`config.mk`:
```
export PLATFORM = ihp-sg13g2
export DESIGN_NAME = alu_sequencer
export DESIGN_NICKNAME = d
export VERILOG_FILES = /design/src/rtl/alu_seq_pkg.sv /design/src/rtl/alu_op_decode.sv /design/src/rtl/alu_sequencer.sv
export SDC_FILE = /design/constraint.sdc
export NUM_CORES = 1
export LEC_CHECK = 0
export BUFFER_PORTS_ARGS = -buffer_cell sg13g2_buf_4
export CAP_MARGIN = 20
export CORE_MARGIN = 24
export CORE_UTILIZATION = 49
export DETAILED_ROUTE_END_ITERATION = 10
export GPL_ROUTABILITY_DRIVEN = 0
export PLACE_DENSITY = 0.87
export SLEW_MARGIN = 20
export SYNTH_ARGS = -nofsm -noshare
export SYNTH_HDL_FRONTEND = slang
export SYNTH_SLANG_ARGS = --single-unit
```
`constraint.sdc`:
```
create_clock -name clk -period 1.7 [get_ports clk]
set_clock_uncertainty 0.1 [all_clocks]
set_input_delay 0.17 -clock clk [delete_from_list [all_inputs] [get_ports clk]]
set_output_delay 0.17 -clock clk [all_outputs]
set_load 0.1 [all_outputs]
```
`src/rtl/alu_seq_pkg.sv`:
```
// Shared definitions for the Hack ALU sequencer: opcodes, FSM states and
// the six-bit ALU control words {zx,nx,zy,ny,f,no}.
package alu_seq_pkg;

  localparam logic [3:0] OP_ZERO = 4'h0;
  localparam logic [3:0] OP_ONE  = 4'h1;
  localparam logic [3:0] OP_NEG1 = 4'h2;
  localparam logic [3:0] OP_X    = 4'h3;
  localparam logic [3:0] OP_Y    = 4'h4;
  localparam logic [3:0] OP_NOTX = 4'h5;
  localparam logic [3:0] OP_NEGX = 4'h6;
  localparam logic [3:0] OP_ADD  = 4'h7;
  localparam logic [3:0] OP_SUB  = 4'h8;
  localparam logic [3:0] OP_AND  = 4'h9;
  localparam logic [3:0] OP_OR   = 4'hA;
  localparam logic [3:0] OP_RSUB = 4'hB;
  localparam logic [3:0] OP_INCX = 4'hC;
  localparam logic [3:0] OP_MUL  = 4'hD;

  localparam logic [5:0] CW_ZERO = 6'b101010;
  localparam logic [5:0] CW_ONE  = 6'b111111;
  localparam logic [5:0] CW_NEG1 = 6'b111010;
  localparam logic [5:0] CW_X    = 6'b001100;
  localparam logic [5:0] CW_Y    = 6'b110000;
  localparam logic [5:0] CW_NOTX = 6'b001101;
  localparam logic [5:0] CW_NEGX = 6'b001111;
  localparam logic [5:0] CW_ADD  = 6'b000010;
  localparam logic [5:0] CW_SUB  = 6'b010011;
  localparam logic [5:0] CW_AND  = 6'b000000;
  localparam logic [5:0] CW_OR   = 6'b010101;
  localparam logic [5:0] CW_RSUB = 6'b000111;
  localparam logic [5:0] CW_INCX = 6'b011111;

  typedef enum logic [1:0] {
    S_IDLE = 2'd0,
    S_EXEC = 2'd1,
    S_MUL  = 2'd2,
    S_RESP = 2'd3
  } state_t;

  // Opcodes without a single-pass control word fall back to constant zero.
  function automatic logic [5:0] op_ctrl(input logic [3:0] op);
    case (op)
      OP_ZERO: op_ctrl = CW_ZERO;
      OP_ONE:  op_ctrl = CW_ONE;
      OP_NEG1: op_ctrl = CW_NEG1;
      OP_X:    op_ctrl = CW_X;
      OP_Y:    op_ctrl = CW_Y;
      OP_NOTX: op_ctrl = CW_NOTX;
      OP_NEGX: op_ctrl = CW_NEGX;
      OP_ADD:  op_ctrl = CW_ADD;
      OP_SUB:  op_ctrl = CW_SUB;
      OP_AND:  op_ctrl = CW_AND;
      OP_OR:   op_ctrl = CW_OR;
      OP_RSUB: op_ctrl = CW_RSUB;
      OP_INCX: op_ctrl = CW_INCX;
      default: op_ctrl = CW_ZERO;
    endcase
  endfunction

endpackage

```
`src/rtl/alu_op_decode.sv`:
```
// Combinational opcode decode to ALU control word plus legality.
// Opcode D is legal only when ALU_SEQ_MUL_EN is defined.
module alu_op_decode
  import alu_seq_pkg::*;
(
  input  logic [3:0] op,
  output logic [5:0] ctrl,
  output logic       legal
);

  always_comb begin
    ctrl  = op_ctrl(op);
    legal = (op <= OP_INCX);
`ifdef ALU_SEQ_MUL_EN
    if (op == OP_MUL) legal = 1'b1;
`endif
  end

endmodule

```
`src/rtl/alu_sequencer.sv`:
```
// Request/response controller driving an external Hack ALU; optional
// shift-add 16x16 multiply enabled by ALU_SEQ_MUL_EN.
module alu_sequencer
  import alu_seq_pkg::*;
(
  input  logic        clk,
  input  logic        reset,
  input  logic        req_valid,
  output logic        req_ready,
  input  logic [3:0]  req_op,
  input  logic [15:0] req_x,
  input  logic [15:0] req_y,
  output logic        resp_valid,
  input  logic        resp_ready,
  output logic [15:0] resp_data,
  output logic        resp_zr,
  output logic        resp_ng,
  output logic        resp_err,
  output logic [15:0] alu_x,
  output logic [15:0] alu_y,
  output logic        alu_zx,
  output logic        alu_nx,
  output logic        alu_zy,
  output logic        alu_ny,
  output logic        alu_f,
  output logic        alu_no,
  input  logic [15:0] alu_out,
  input  logic        alu_zr,
  input  logic        alu_ng
);

  state_t      state, state_nx;
  logic [15:0] x_q, y_q;
  logic [5:0]  ctrl_q;
  logic [5:0]  dec_ctrl;
  logic        dec_legal;
  logic [5:0]  alu_ctrl;

  alu_op_decode u_dec (
    .op    (req_op),
    .ctrl  (dec_ctrl),
    .legal (dec_legal)
  );

`ifdef ALU_SEQ_MUL_EN
  logic [15:0] acc, mcand, mplier, acc_nx;
  logic [3:0]  cnt;

  // ALU is wired as acc + mcand during MUL; keep the sum only on a 1 bit.
  assign acc_nx = mplier[0] ? alu_out : acc;
`endif

  always_ff @(posedge clk or posedge reset) begin
    if (reset) state <= S_IDLE;
    else       state <= state_nx;
  end

  always_comb begin
    state_nx = state;
    case (state)
      S_IDLE:
        if (req_valid) begin
          if (!dec_legal) state_nx = S_RESP;
`ifdef ALU_SEQ_MUL_EN
          else if (req_op == OP_MUL) state_nx = S_MUL;
`endif
          else state_nx = S_EXEC;
        end
      S_EXEC: state_nx = S_RESP;
      S_MUL: begin
`ifdef ALU_SEQ_MUL_EN
        if (cnt == 4'd15) state_nx = S_RESP;
`else
        state_nx = S_IDLE;
`endif
      end
      S_RESP: if (resp_ready) state_nx = S_IDLE;
      default: state_nx = S_IDLE;
    endcase
  end

  // ALU pins depend only on registered state, never on request inputs.
  always_comb begin
    req_ready  = (state == S_IDLE);
    resp_valid = (state == S_RESP);
    alu_x      = 16'h0000;
    alu_y      = 16'h0000;
    alu_ctrl   = CW_ZERO;
    case (state)
      S_EXEC: begin
        alu_x    = x_q;
        alu_y    = y_q;
        alu_ctrl = ctrl_q;
      end
`ifdef ALU_SEQ_MUL_EN
      S_MUL: begin
        alu_x    = acc;
        alu_y    = mcand;
        alu_ctrl = CW_ADD;
      end
`endif
      default: ;
    endcase
  end

  assign {alu_zx, alu_nx, alu_zy, alu_ny, alu_f, alu_no} = alu_ctrl;

  always_ff @(posedge clk or posedge reset) begin
    if (reset) begin
      x_q       <= '0;
      y_q       <= '0;
      ctrl_q    <= '0;
      resp_data <= '0;
      resp_zr   <= 1'b0;
      resp_ng   <= 1'b0;
      resp_err  <= 1'b0;
`ifdef ALU_SEQ_MUL_EN
      acc       <= '0;
      mcand     <= '0;
      mplier    <= '0;
      cnt       <= '0;
`endif
    end else begin
      case (state)
        S_IDLE:
          if (req_valid) begin
            x_q    <= req_x;
            y_q    <= req_y;
            ctrl_q <= dec_ctrl;
            if (!dec_legal) begin
              resp_data <= '0;
              resp_zr   <= 1'b1;
              resp_ng   <= 1'b0;
              resp_err  <= 1'b1;
            end
`ifdef ALU_SEQ_MUL_EN
            acc    <= '0;
            mcand  <= req_x;
            mplier <= req_y;
            cnt    <= '0;
`endif
          end
        S_EXEC: begin
          resp_data <= alu_out;
          resp_zr   <= alu_zr;
          resp_ng   <= alu_ng;
          resp_err  <= 1'b0;
        end
`ifdef ALU_SEQ_MUL_EN
        S_MUL: begin
          acc    <= acc_nx;
          mcand  <= {mcand[14:0], 1'b0};
          mplier <= {1'b0, mplier[15:1]};
          cnt    <= cnt + 4'd1;
          if (cnt == 4'd15) begin
            resp_data <= acc_nx;
            resp_zr   <= (acc_nx == 16'h0000);
            resp_ng   <= acc_nx[15];
            resp_err  <= 1'b0;
          end
        end
`endif
        default: ;
      endcase
    end
  end

endmodule
```
==> impl_metrics.ini <==
[run_status]
status = finished with violations
violations = fanout limit

[pwr]
p_per_area_mw_per_mm2 = 1040
p_leak_nw = 224.2
peakVddDrop_v = 0.01363

[synth]
synth_top_area_cell = dfrbpq_1
synth_cell_types = 25
synth_area_leaders = dfrbpq_1 (56%), mux2_1 (13%), and2_1 (6.3%)
netlist_area_mm2 = 0.005160
synthCells = 252
synth_ff_type = dfrbpq_1
synthTopCellsByCount = dfrbpq_1 (59), nand2_1 (42), and2_1 (36), mux2_1 (36), o21ai_1 (25)
avgSynthCellArea_um2 = 20.48
ys_seq_elements = 59
yosysMostFrequentCell = dfrbpq_1
ys_seq_area_share_pct = 56.01
synth_top_cell_area_share_pct = 56.01
yosys_warnings = 1
synthesis.nets = 310

[sta]
worst_slew_pin_slew_ns = 0.2350
period_needed_ns = 1.598
finalHoldViolations = 0
max_freq_mhz = 625.7
rsz0062_at_grt = false
drv_slew = 0
fin_crit_sh_pct = 94.01
setup_violations = 0
slew_headroom_pct = 90.63
setup_ws_ns = 0.1018
final.setup.tns_ns = 0
fanout_violations = 1

[floorplanning]
initial_core_util_pct = 51.35
pin_count = 117
nWellTaps = 0
dieArea_mm2 = 0.02269
die_height_um = 150.6
num_rows = 26
core_mm2 = 0.01005
die_w_um = 150.6

[route]
wl_um = 14400
drc_errors = 0
ant_nets = 0
dr.pass1.iters = 4
vias = 2571
via_per_inst = 5.589
drtIter0Drc = 162
wl_per_cell_um = 31.30

[placed_design]
preCtsSetupSlack_ns = 0.3651
io_buffers = 116
place_hpwl_um = 9630

[layout]
areaGrowthSynthToFinish_pct = 55.56
nets = 515
drive_gt1_share_pct = 31.52
fill_cells = 342
n_antenna_cell = 0

[clock_network]
root_buffer = buf_4
clk_latency_ns = 0.33
cts_buffer_depth = 2
cts.clk_slew.worst_paths_ns = 0.03
clkSinkCount = 59
cts_buffers = 17
cts-htree-levels = 4
cts_tree = done

[critical_path]
critPathLaunchType = register
cp.required_ns = 1.43
r2r_cells = 5
timing.rr.end = resp_zr
reg2reg_slack_ns = 0.44
rr_startpoint = state[1]
endpoint_kind = output port
crit_path_max_fanout = 8
arrival_ns = 1.33
critPathKind = reg2out

[hold_path]
hold_path_class = in2async

[global_route]
grt_pass1_vias = 2720
grtUsageTotal_pct = 8.765
grt_max_degree = 17
grt_pass1_wl_um = 20960
antenna_found_initial = 0
grt_overflow = 0

[job]
maxCapViolations = 0
-- where the power goes --
part | switching (mW) | total, mW | internal [mW]
logic | 2.83 | 4.14 | 1.31
registers | 0.267 | 3.08 | 2.82
clock network | 0.411 | 1.13 | 0.716
total | 3.50 | 8.35 | 4.85
-- what timing repair did --
item	CTS	global route
hold endpoints to repair	54	0
gates resized for setup	1	3
setup endpoints to repair	1	21
hold buffers	55	0
setup buffers	0	2
gates cloned	0	0
-- area by class of cell --
| class | count | area [um^2] | share of cell area [%] |
|---|---|---|---|
| multi-input combinational | 172 | 1851 | 23.06 |
| clock inverter | 5 | 27.22 | 0.3391 |
| inverter | 2 | 10.89 | 0.1356 |
| sequential | 59 | 2890 | 36.01 |
| timing repair buffer | 205 | 2856 | 35.58 |
| clock buffer | 17 | 391.9 | 4.882 |
-- state kept, by name, indices dropped and copies added (netlist names) --
name	flops
state	2
resp_ng	1
x_q	16
resp_err	1
y_q	16
resp_data	16
resp_zr	1
ctrl_q	6
-- cells in the final DEF (no fill, tap or decap) --
cell type      Yosys  routed
buf_4              3     117
dfrbpq_1          59      59
dlygate4sd3_1      0      55
nand2_1           42      42
mux2_1            36      36
and2_1            36      36
buf_1              1      27
o21ai_1           25      25
buf_8              8      17
nor2_1             7       7
inv_1              2       7
buf_2              4       6
nand2b_1           5       5
nor2b_1            4       3
a21oi_1            3       3
nor2_2             2       2
or2_1              2       2
a221oi_1           2       2
a21o_1             2       2
nand2b_2           1       1
nor2b_2            0       1
nor3_2             1       1
nand3b_1           1       1
nor3_1             1       1
xnor2_1            1       1
xor2_1             1       1
-- worst max path at each step --
stage	slack (ns)	to	from
finish	0.10	alu_y[11]	state[0]
global route	0.006	alu_y[10]	state[0]
CTS	0.06	alu_x[14]	state[0]
detailed placement	0.37	alu_x[4]	state[0]
global placement	0.40	alu_x[9]	state[0]
floorplan	0.19	ctrl_q[0]	reset
-- per-stage QoR --
stage                     hold WS [ns]  utilization, %  cell area [um^2]  power (mW)  std cells
after floorplan                 0.1602               -              5160       6.088        252
after global placement          0.1716           66.54              6686       6.956        381
after detailed placement        0.1787           66.54              6686       7.025        381
after CTS                      0.06542           79.69              8007       8.271        458
after global routing           0.06946           79.88              8027       8.672        460
final                          0.07693           79.88              8027       8.350        460
-- metal layers --
layer   wire length [um]  vias up  track usage, %
Metal3              5991       74           12.89
Metal1                 -     1293               -
Metal5                 0        -               0
Metal2              7905     1204           23.27
Metal4               500        0          0.1441
-- logic make-up (layout without fill, tap and decap cells) --
logic type / Yosys count / count (layout) / synth area share, %
simple gates: 102 / 102 / 16.60
flops: 59 / 59 / 56.01
mux: 36 / 36 / 12.66
compound gates: 32 / 32 / 5.977
buf+inv: 21 / 229 / 8.193
xor+xnor: 2 / 2 / 0.5626
-- critical path: stages (launching register included) --
cell      delay [ns]
dfrbpq_1        0.25
nor2b_2         0.17
buf_2           0.15
buf_2           0.14
and2_1          0.12
buf_4           0.17
Power figures use the tool's default switching activity.
